[config.mk]
export PLATFORM = ihp-sg13g2
export DESIGN_NAME = param_fifo
export DESIGN_NICKNAME = d
export VERILOG_FILES = /design/src/rtl/param_fifo.sv
export SDC_FILE = /design/constraint.sdc
export NUM_CORES = 1
export LEC_CHECK = 0
export ABC_AREA = 0
export BUFFER_PORTS_ARGS = -buffer_cell sg13g2_buf_2
export CAP_MARGIN = 15
export CORE_MARGIN = 24
export CORE_UTILIZATION = 30
export DETAILED_ROUTE_END_ITERATION = 8
export PLACE_DENSITY = 0.47
export SKIP_LAST_GASP = 1
export SYNTH_ARGS = -nofsm -noshare
export SYNTH_HDL_FRONTEND = slang
export SYNTH_SLANG_ARGS = --single-unit
[constraint.sdc]
create_clock -name clk -period 1.48 [get_ports clk]
set_input_delay 0.148 -clock clk [delete_from_list [all_inputs] [get_ports clk]]
set_output_delay 0.148 -clock clk [all_outputs]
set_load 0.05 [all_outputs]
[src/rtl/param_fifo.sv]
// -----------------------------------------------------------------------------
// param_fifo
//   Synchronous single-clock FIFO with runtime almost-full/almost-empty
//   thresholds, sticky overflow/underflow flags and a selectable read mode
//   (registered read or first-word-fall-through).
//
// Parameters
//   DATA_W : data width in bits (>=1)
//   DEPTH  : number of entries (>=2, any value, not only powers of two)
//   FWFT   : 0 = registered read, 1 = first-word-fall-through
//   CW     : width of count/threshold signals, $clog2(DEPTH+1)
//
// Ports
//   clk         : single clock, all state updates on its rising edge
//   rstn        : asynchronous active-low reset
//   i_wren      : write request
//   i_wrdata    : write data
//   i_rden      : read request
//   o_rddata    : read data
//   o_rdvalid   : o_rddata qualifier
//   i_upp_th    : almost-full threshold  (o_alm_full  = count >= i_upp_th)
//   i_low_th    : almost-empty threshold (o_alm_empty = count <= i_low_th)
//   o_full      : count == DEPTH
//   o_alm_full  : count >= i_upp_th
//   o_empty     : count == 0
//   o_alm_empty : count <= i_low_th
//   o_count     : current occupancy
//   o_ovf       : sticky, write attempted while full with no read
//   o_udf       : sticky, read attempted while empty
//   i_clr_err   : clears o_ovf/o_udf (a same-cycle set wins)
// -----------------------------------------------------------------------------
module param_fifo #(
  parameter int DATA_W = 32,
  parameter int DEPTH  = 16,
  parameter bit FWFT   = 1'b0,
  localparam int CW    = $clog2(DEPTH + 1)
) (
  input  logic              clk,
  input  logic              rstn,
  input  logic              i_wren,
  input  logic [DATA_W-1:0] i_wrdata,
  input  logic              i_rden,
  output logic [DATA_W-1:0] o_rddata,
  output logic              o_rdvalid,
  input  logic [CW-1:0]     i_upp_th,
  input  logic [CW-1:0]     i_low_th,
  output logic              o_full,
  output logic              o_alm_full,
  output logic              o_empty,
  output logic              o_alm_empty,
  output logic [CW-1:0]     o_count,
  output logic              o_ovf,
  output logic              o_udf,
  input  logic              i_clr_err
);

  localparam int PW = $clog2(DEPTH);

  logic [DATA_W-1:0] mem [DEPTH];
  logic [PW-1:0]     wr_ptr;
  logic [PW-1:0]     rd_ptr;
  logic [CW-1:0]     count;

  logic full;
  logic empty;
  logic rd_ok;
  logic wr_ok;
  logic ovf_set;
  logic udf_set;

  // Pointers wrap explicitly so non-power-of-two depths work.
  function automatic logic [PW-1:0] next_ptr(input logic [PW-1:0] p);
    return (p == PW'(DEPTH - 1)) ? '0 : p + 1'b1;
  endfunction

  assign full  = (count == CW'(DEPTH));
  assign empty = (count == '0);

  // A full FIFO still accepts a write when a read frees a slot in the same
  // cycle; an empty FIFO never bypasses write data to the read side.
  assign rd_ok   = i_rden && !empty;
  assign wr_ok   = i_wren && (!full || rd_ok);
  assign ovf_set = i_wren && !wr_ok;
  assign udf_set = i_rden && empty;

  assign o_full      = full;
  assign o_empty     = empty;
  assign o_count     = count;
  assign o_alm_full  = (count >= i_upp_th);
  assign o_alm_empty = (count <= i_low_th);

  // NOTE: storage has no reset; the pointers and count define which entries
  // are live, so clearing the array would only cost area and timing.
  always_ff @(posedge clk) begin
    if (wr_ok) mem[wr_ptr] <= i_wrdata;
  end

  // NOTE: sequential state uses non-blocking assignments so every register
  // samples pre-edge values, independent of statement order.
  always_ff @(posedge clk or negedge rstn) begin
    if (!rstn) begin
      wr_ptr <= '0;
      rd_ptr <= '0;
      count  <= '0;
      o_ovf  <= 1'b0;
      o_udf  <= 1'b0;
    end else begin
      if (wr_ok) wr_ptr <= next_ptr(wr_ptr);
      if (rd_ok) rd_ptr <= next_ptr(rd_ptr);
      case ({wr_ok, rd_ok})
        2'b10:   count <= count + CW'(1);
        2'b01:   count <= count - CW'(1);
        default: count <= count;
      endcase
      // Set has priority over clear so an error in the clearing cycle is kept.
      if (ovf_set)        o_ovf <= 1'b1;
      else if (i_clr_err) o_ovf <= 1'b0;
      if (udf_set)        o_udf <= 1'b1;
      else if (i_clr_err) o_udf <= 1'b0;
    end
  end

  generate
    if (FWFT) begin : g_fwft
      // Head entry is visible as soon as it exists; a read just advances it.
      assign o_rddata  = mem[rd_ptr];
      assign o_rdvalid = !empty;
    end else begin : g_reg
      logic [DATA_W-1:0] rddata_q;
      logic              rdvalid_q;

      always_ff @(posedge clk or negedge rstn) begin
        if (!rstn) begin
          rddata_q  <= '0;
          rdvalid_q <= 1'b0;
        end else begin
          rdvalid_q <= rd_ok;
          if (rd_ok) rddata_q <= mem[rd_ptr];
        end
      end

      assign o_rddata  = rddata_q;
      assign o_rdvalid = rdvalid_q;
    end
  endgenerate

endmodule
# ---- After elaboration in Yosys (flattened, before gate mapping)
# Memory sizes are Yosys's and may differ from the RTL's. A register that Yosys moved wholly into a read port is not among the register bits.
# Index checks and enable logic that the tools add are counted.
dict set report op_classes {
  add_sub_neg 4
  n_lt_le_gt_ge 2
  n_eq_ne 5
  n_mux 8
  reduce_logical 13
}
# operator count
set op_table {}
lappend op_table {{case mux 5 bit (2 select lines)} 1}
lappend op_table {{adder 4 x 1 -> 4 bit, second input constant} 2}
lappend op_table {{equality test 4 bit, second input constant} 2}
lappend op_table {{two-way mux 4 bit} 2}
lappend op_table {{nonzero test 2 bit} 3}
lappend op_table {{adder 5 x 1 -> 5 bit, second input constant} 1}
lappend op_table {{equality test 5 bit, second input constant} 1}
lappend op_table {{greater-or-equal comparator 5 bit} 1}
lappend op_table {{<= comparator 5 bit} 1}
lappend op_table {{zero test 5 bit} 1}
lappend op_table {{two-way mux 1 bit} 5}
lappend op_table {{subtractor 5 x 1 -> 5 bit, second input constant} 1}
lappend op_table {{logical AND 1 bit} 4}
lappend op_table {{zero test 1 bit} 4}
lappend op_table {{equality test 2 x 1 -> 1 bit, second input constant} 1}
lappend op_table {{equality test 2 bit, second input constant} 1}
lappend op_table {{logical OR 1 bit} 1}
dict set report word_totals {
  regBits 16
  ram_bits 512
  inputBits 47
  output_inout_bits 44
  wordCells 39
  memories 1
}
# name depth width read_ports rd_clocked_by_memory_dff wr line_no
set memory_table {}
lappend memory_table {mem 16 32 1 1 1 59} ;# logic [DATA_W-1:0] mem [DEPTH];

# ---- Longest topological paths before layout
# Gate-level depths: netlist of the first run.
dict set report depth {
  depth_word 8
  mapped_depth 9
  ltp_nobuf 4
}

# ---- Worst setup path before layout of the first run
# Ideal clock, no wire load.
dict set report synth_path {
  path_kind {flip-flop to flip-flop}
  startpoint {register count[0], in the netlist o_count[0]}
  endpoint {memory mem[13][10]}
  setup_ns 0.122
  t_arrival_ns 1.303
  t_required_ns 1.358
  slack_ns 0.055
  stages_incl_launch_ff 10
  path_buffers 5
  period_less_slack_ns 1.425
  cell_sequence {dfrbpq_1 -> buf_16 -> nor4_2 -> buf_8 -> a21oi_2 -> buf_8 -> and4_2 -> buf_16 -> buf_16 -> mux2_1}
}
dict set report synth_via {
  elab_chain_len 7
  word_cells_on_any_way 9
  classes_between {eq/ne (1); mux (2); reduce/logical (6)}
}
# element line_no
set synth_rtl {}
lappend synth_rtl {{start: declaration} 62} ;# logic [CW-1:0] count;
lappend synth_rtl {{start signal: assignment} 111} ;# 2'b10: count <= count + CW'(1);
lappend synth_rtl {{start signal: assignment} 112} ;# 2'b01: count <= count - CW'(1);
lappend synth_rtl {{start signal: assignment} 113} ;# default: count <= count;
lappend synth_rtl {{zero test 5 bit} 77} ;# assign empty = (count == '0);
lappend synth_rtl {{zero test 1 bit} 81} ;# assign rd_ok = i_rden && !empty;
lappend synth_rtl {{logical AND 1 bit} 81}
lappend synth_rtl {{logical OR 1 bit *} 82} ;# assign wr_ok = i_wren && (!full || rd_ok);
lappend synth_rtl {{logical AND 1 bit *} 82}
lappend synth_rtl {{two-way mux 1 bit *} 95} ;# if (wr_ok) mem[wr_ptr] <= i_wrdata;
lappend synth_rtl {{two-way mux 1 bit (implied by the code) *} 95}
lappend synth_rtl {{end: declaration} 59}
# Every way passes the cells marked *; elsewhere a longest branch is shown, timed or not.

# ---- Worst setup path after layout of the first run
dict set report layout_path {
  startpoint {register count[0], in the netlist o_count[0]}
  endpoint {memory mem[4][20]}
}
# The elaborated chain is that of the path after synthesis.

==> results of run 1 <==
registers in the layout (all words and copies together) (netlist names):
register	count
mem	512
o_rddata	32
o_count	5
rd_ptr	4
wr_ptr	4
o_ovf	1
o_rdvalid	1
o_udf	1
cells by family (layout without fill, tap and decap cells):
| family | Yosys count | in the layout | share of synthesized area |
|---|---|---|---|
| and+or+nand+nor | 66 | 66 | 0.0129 |
| buffers and inverters | 196 | 524 | 0.0647 |
| DFF | 560 | 560 | 0.577 |
| muxes | 705 | 705 | 0.336 |
| AOI/OAI and AO/OA | 23 | 23 | 0.00507 |
| xor gates and xnor gates | 12 | 12 | 0.00366 |
| other | 1 | 512 | 0.000153 |
worst register-to-register path, delay by kind of cell (launching register included):
kind,cells,stage delay (ps)
buffers and inverters,4,480
AND/OR/NAND/NOR,2,310
flip-flops,1,190
multiplexers,1,190
AO/OA/AOI/OAI,1,150
through the flow:
stage	total power, uW	std cells	area, sq um	hold slack [ps]	utilization
6_report	65700	2402	58700	120	0.375
5_1_grt	68600	2402	58700	40.0	0.375
4_1_cts	66200	2376	58100	3.94	0.372
3_5_place_dp	51700	2245	53200	280	0.340
3_3_place_gp	51500	2245	53200	280	0.340
2_1_floorplan	46500	2074	51200	230	-
power by group through the flow:
stage	Clock (uW)	Combinational (uW)	Sequential [uW]
finish	14200	18400	33100
global route	15000	19800	33700
CTS	14500	18600	33200
detailed placement	0	18400	33300
global placement	0	18300	33200
floorplan	0	13600	33000
repair_timing:
item / in CTS / in global routing
gates cloned: 0 / 0
endpoints found under the hold margin: 89 / 17
resized for setup: 6 / 28
setup endpoints to repair: 14 / 240
hold buffers: 30 / 4
setup buffers: 4 / 23
pin swaps: 5 / 13
area by class of cell:
| cell class | instances | area (sq um) |
|---|---|---|
| clock buffers | 97 | 4400 |
| inverters | 10 | 54.4 |
| repair buffers | 417 | 6060 |
| fillers | 9231 | 97700 |
| tie cells | 512 | 3720 |
| multi-input cells | 806 | 17000 |
| flip-flops and latches | 560 | 27400 |
per-layer routing:
layer | vias to the layer above | routed length [um] | track usage
Metal5 | - | 0 | 0
Metal4 | 0 | 171 | 0
Metal3 | 42 | 44300 | 0.107
Metal2 | 6443 | 46700 | 0.135
Metal1 | 7554 | - | -
worst max path at each step:
stage	startpoint	to	slack (ps)	depth (start not counted)
after floorplan	o_count[0]	mem[13][10]	50	9
after global placement	o_count[3]	mem[15][2]	-40	7
after detailed placement	o_count[3]	mem[15][15]	-10	7
after CTS	o_count[1]	o_alm_empty	-6	7
after global routing	o_count[1]	o_alm_empty	-80	7
final	o_count[0]	mem[4][20]	60	8
layout by cell type (no fill, tap or decap), types with 2 or more instances in the layout:
| master | netlist | routed |
|---|---|---|
| dfrbpq_1 | 560 | 557 |
| mux2_1 | 545 | 545 |
| tiehi | 1 | 512 |
| mux4_1 | 160 | 160 |
| buf_2 | 32 | 126 |
| buf_16 | 18 | 119 |
| buf_1 | 71 | 117 |
| buf_8 | 50 | 88 |
| dlygate4sd3_1 | 0 | 34 |
| buf_4 | 15 | 30 |
| inv_1 | 10 | 10 |
| nand3_1 | 10 | 10 |
| o21ai_1 | 9 | 9 |
| xnor2_1 | 9 | 9 |
| nor2_1 | 8 | 8 |
| nand2_1 | 11 | 8 |
| nor2b_1 | 7 | 7 |
| and2_1 | 6 | 6 |
| nand2b_1 | 6 | 6 |
| nand4_1 | 6 | 6 |
| a21oi_1 | 5 | 5 |
| nor3_1 | 4 | 4 |
| a22oi_1 | 4 | 4 |
| nand3b_1 | 3 | 3 |
| nand2_2 | 0 | 3 |
| xor2_1 | 3 | 3 |
| dfrbpq_2 | 0 | 3 |
| a221oi_1 | 2 | 2 |
| a21oi_2 | 2 | 2 |
==> results.toml, run 1 <==
[worst_setup_path]
crit_type = "flip-flop to flip-flop"
path_max_fanout = 8
slowest_stage = "nor4_2"
r2r_start = "o_count[0]"
critPathTopFamily = "buffers and inverters"
r2r-end = "mem[4][20]"
cp_data_arrival_time_ps = 1650
worstPathRequired_ps = 1710
cp_common_cell = "buf_8"
startpoint_type = "flip-flop"
worst-path-buf-inv = 4
r2r_slack_ps = 60
crit_chain = "nor4_2, buf_8, a21oi_2, buf_1, nand2_2, buf_8, buf_2, mux2_1"
r2r_cells = 8
slowest_delay_ps = 230
end_kind = "flip-flop"

[timing]
fin_skew_ps = 16.3
min_period_ps = 1420
maxSlewViolCount = 0
timing.final.ws_setup_ps = 61.6
timing.fmax_ghz = 0.705
grt_setup_unrepaired = "true"
hold_viol = 0
setup_viol = 0
setup_tns_ps = 0
fin_crit_sh = 0.958
max_slew_margin = 0.854
worst_pin_slew_ps = 365
drv_fanout = 1

[yosys]
synth_commonest_cells = "dfrbpq_1 (560), mux2_1 (545), mux4_1 (160)"
netlist_area_sq_um = 47500
syn_inst = 1563
yosysSeqAreaShare = 0.577
ys.warnings.count = 1
synth.distinct_cells = 32
yosysTopAreaCell = "dfrbpq_1"
yosysMostFrequentCell = "dfrbpq_1"
yosysTopAreaCellShare = 0.577
ys_ff_latch = 560
synth_area_leaders = "dfrbpq_1 (58%), mux2_1 (21%), mux4_1 (13%)"
synth_area_per_cell_sq_um = 30.4
ys.flop_type = "dfrbpq_1"

[clocking]
h-tree-depth = 4
cts_tree = "done"
clkTransAtPathRegs_ps = 20
cts-root-buf = "buf_16"
cts-buffers-inserted = 87
insertion_delay_ps = 350
cts.sinks = 560
cts_buffer_depth = 3

[routing]
remaining_drc_errors = 0
dr.pass1.iters = 4
via_count = 14000
vias_per_cell = 5.84
drt_iter0_drc = 416
ant_nets = 0
totalWireLength_um = 91200
wl_per_cell_um = 38.0

[place]
io_buffer_count = 90
pre_cts_ws_ps = -13.6
gp_congestion = 0.462
hpwlAfterDp_um = 66600

[worst_hold_path]
hold_path.class = "input port to flip-flop"
min_path_cells = 4
min_from = "i_rden"
min_to = "wr_ptr[0]"

[power_and_ir_drop]
p_clk_frac = 0.217
p_leak_uw = 6.60
sw_frac_of_total = 0.213
power_density_nw_per_um2 = 1120
combPwrFrac = 0.280
power.switching_uw = 14000
seqPwrFrac = 0.503
power.internal_uw = 51700
irDropWorstVdd_v = 0.0148

[floorplanning]
tap_cells = 0
die_h_um = 446
rows = 104
ios = 91
die_area_sq_um = 199000
start_util = 0.304
design.core.area_sq_um = 156000
die_x_um = 446

[global_routing]
overflow = 0
grt_pass1_wl_um = 133000
grt_max_degree = 17
track_usage = 0.0600
grt_pass1_vias = 16000
antenna_found_initial = 0

[outcome]
violations = "max-fanout violations"
outcome = "finished with violations"

[finish]
nets = 2441
diodes = 0
drive_gt1_frac = 0.156
syn2layout_area_growth_pct = 23.5

[job]
maxCapViolations = 0
Power figures use the tool's default switching activity.
==> inputs of run 2 (changes only) <==
CORE_UTILIZATION = 50   (was 30)
PLACE_DENSITY = 0.7   (was 0.47)
==> run 2 against run 1 <==
The flow still finishes with violations (max-fanout violations). Maximum frequency decreased by 0.78%. Count of clock-buffer cells in the layout unchanged. Register-to-register slack about the same. Sequential cell count unchanged. Critical endpoint is now mem[13][21]. Largest power group unchanged.
==> results.toml, run 2 (same netlist as run 1, synthesis figures left out) <==
[clocking]
cts_tree = "done"
cts-root-buf = "buf_16"
cts.sinks = 560
cts-buffers-inserted = 87
insertion_delay_ps = 330
h-tree-depth = 4
clkTransAtPathRegs_ps = 30
cts_buffer_depth = 3

[routing]
dr.pass1.iters = 4
vias_per_cell = 6.04
via_count = 14200
wl_per_cell_um = 34.8
totalWireLength_um = 82100
remaining_drc_errors = 0
drt_iter0_drc = 456
ant_nets = 0
wl_metal3_um = 38100
metal4_length_um = 828
wl_metal2_um = 43100

[finish]
syn2layout_area_growth_pct = 20.3
seqCellArea_sq_um = 27400
largest_reg_flops = 512
top_register = "mem"
final_cells = 2357
utilization = 0.614
diodes = 0
nets = 2396
multiInputGateArea_sq_um = 17000
final_common_cell = "dfrbpq_1"
layout_common_cells = "dfrbpq_1 (559), mux2_1 (545), tiehi (512)"
fillers = 4158
drive_gt1_frac = 0.144

[worst_setup_path]
r2r-end = "mem[12][11]"
r2r_cells = 8
crit_chain = "dlygate4sd3_1, buf_2, nor2b_2, a21oi_2, and4_2, buf_1, mux2_1"
end_kind = "flip-flop"
crit_type = "input port to flip-flop"
r2r_start = "o_count[1]"
slowest_delay_ps = 370
startpoint_type = "input port"
r2r_slack_ps = 60
cp_data_arrival_time_ps = 1640
startpoint = "i_rden"
path_max_fanout = 7
worstPathRequired_ps = 1700
slowest_stage = "and4_2"

[floorplanning]
die_area_sq_um = 127000
ios = 91
die_x_um = 356
start_util = 0.510
tap_cells = 0
rows = 80
die_h_um = 356
design.core.area_sq_um = 93200

[global_routing]
grt_pass1_vias = 16100
antenna_found_initial = 0
overflow = 0
grt_pass1_wl_um = 124000
track_usage = 0.0849
grt_max_degree = 17

[timing]
max_slew_margin = 0.892
setup_tns_ps = 0
fin_skew_ps = 6.93
setup_viol = 0
maxSlewViolCount = 0
grt_setup_unrepaired = "true"
drv_fanout = 1
worst_pin_slew_ps = 272
min_period_ps = 1430
fin_crit_sh = 0.966
timing.final.ws_setup_ps = 50.5
timing.fmax_ghz = 0.700
hold_viol = 0

[place]
io_buffer_count = 90
pre_cts_ws_ps = -11.5
gp_congestion = 0.502
hpwlAfterDp_um = 60000
dp_cells = 2232

[job]
maxCapViolations = 0

[power_and_ir_drop]
p_leak_uw = 2.75
power_density_nw_per_um2 = 1130
irDropWorstVdd_v = 0.0217

[worst_hold_path]
min_to = "mem[4][24]"
min_path_cells = 2
min_from = "i_wrdata[24]"
hold_path.class = "input port to flip-flop"

[outcome]
violations = "max-fanout violations"
outcome = "finished with violations"
## run 2: cell count changes in the layout (fill, tap and decap cells not counted), sizes merged
cell / before / now
buf: 480 / 447
dlygate4sd3: 34 / 22
## run 2: final cells by class
cell class | instances | area share
clock buffers | 97 | 0.0769
inverters | 10 | 0.000952
multi-input cells | 806 | 0.298
flip-flops and latches | 560 | 0.480
tie cells | 512 | 0.0650
repair buffers | 372 | 0.0799
## run 2: metrics by stage
stage	cell area [sq um]	total power (uW)	hold slack [ps]
global route	57200	67300	11.1
global placement	52300	50400	285
floorplan	51200	46500	230
finish	57200	64900	53.5
CTS	57100	65100	1.56
detailed placement	52300	50800	298
## run 2: how the worst max path moves through the flow
| stage | to | cells after the start |
|---|---|---|
| 2_1_floorplan | mem[13][10] | 9 |
| 3_5_place_dp | mem[10][19] | 7 |
| 4_1_cts | o_empty | 4 |
| 5_1_grt | o_alm_full | 7 |
| 6_report | mem[13][21] | 7 |
| 3_3_place_gp | mem[10][12] | 7 |
## run 2: worst max-delay path, delay by kind of cell
kind | cells | cell delay, ps
buf+inv | 3 | 690
simple gates | 2 | 460
mux | 1 | 200
compound gates | 1 | 150
## run 2: metal layers
layer | global-route usage | share of wire | up-vias
Metal1 | - | - | 7466
Metal2 | 0.200 | 0.53 | 6631
Metal3 | 0.144 | 0.46 | 130
Metal4 | 0.000828 | 0.010 | 2
Metal5 | 0 | 0.000037 | -
## run 2: power by group
| part | switching [uW] | internal (uW) |
|---|---|---|
| sequential | 2550 | 30600 |
| clock | 4610 | 9510 |
| combinational | 6550 | 11100 |
| total | 13700 | 51200 |
## run 2: timing repair
action / in CTS / in global routing
gates cloned: 0 / 0
endpoints found under the setup margin: 3 / 77
resized for setup: 8 / 4
hold endpoints to repair: 42 / 2
hold buffers: 21 / 1
setup buffers: 0 / 6
pin swaps: 4 / 8
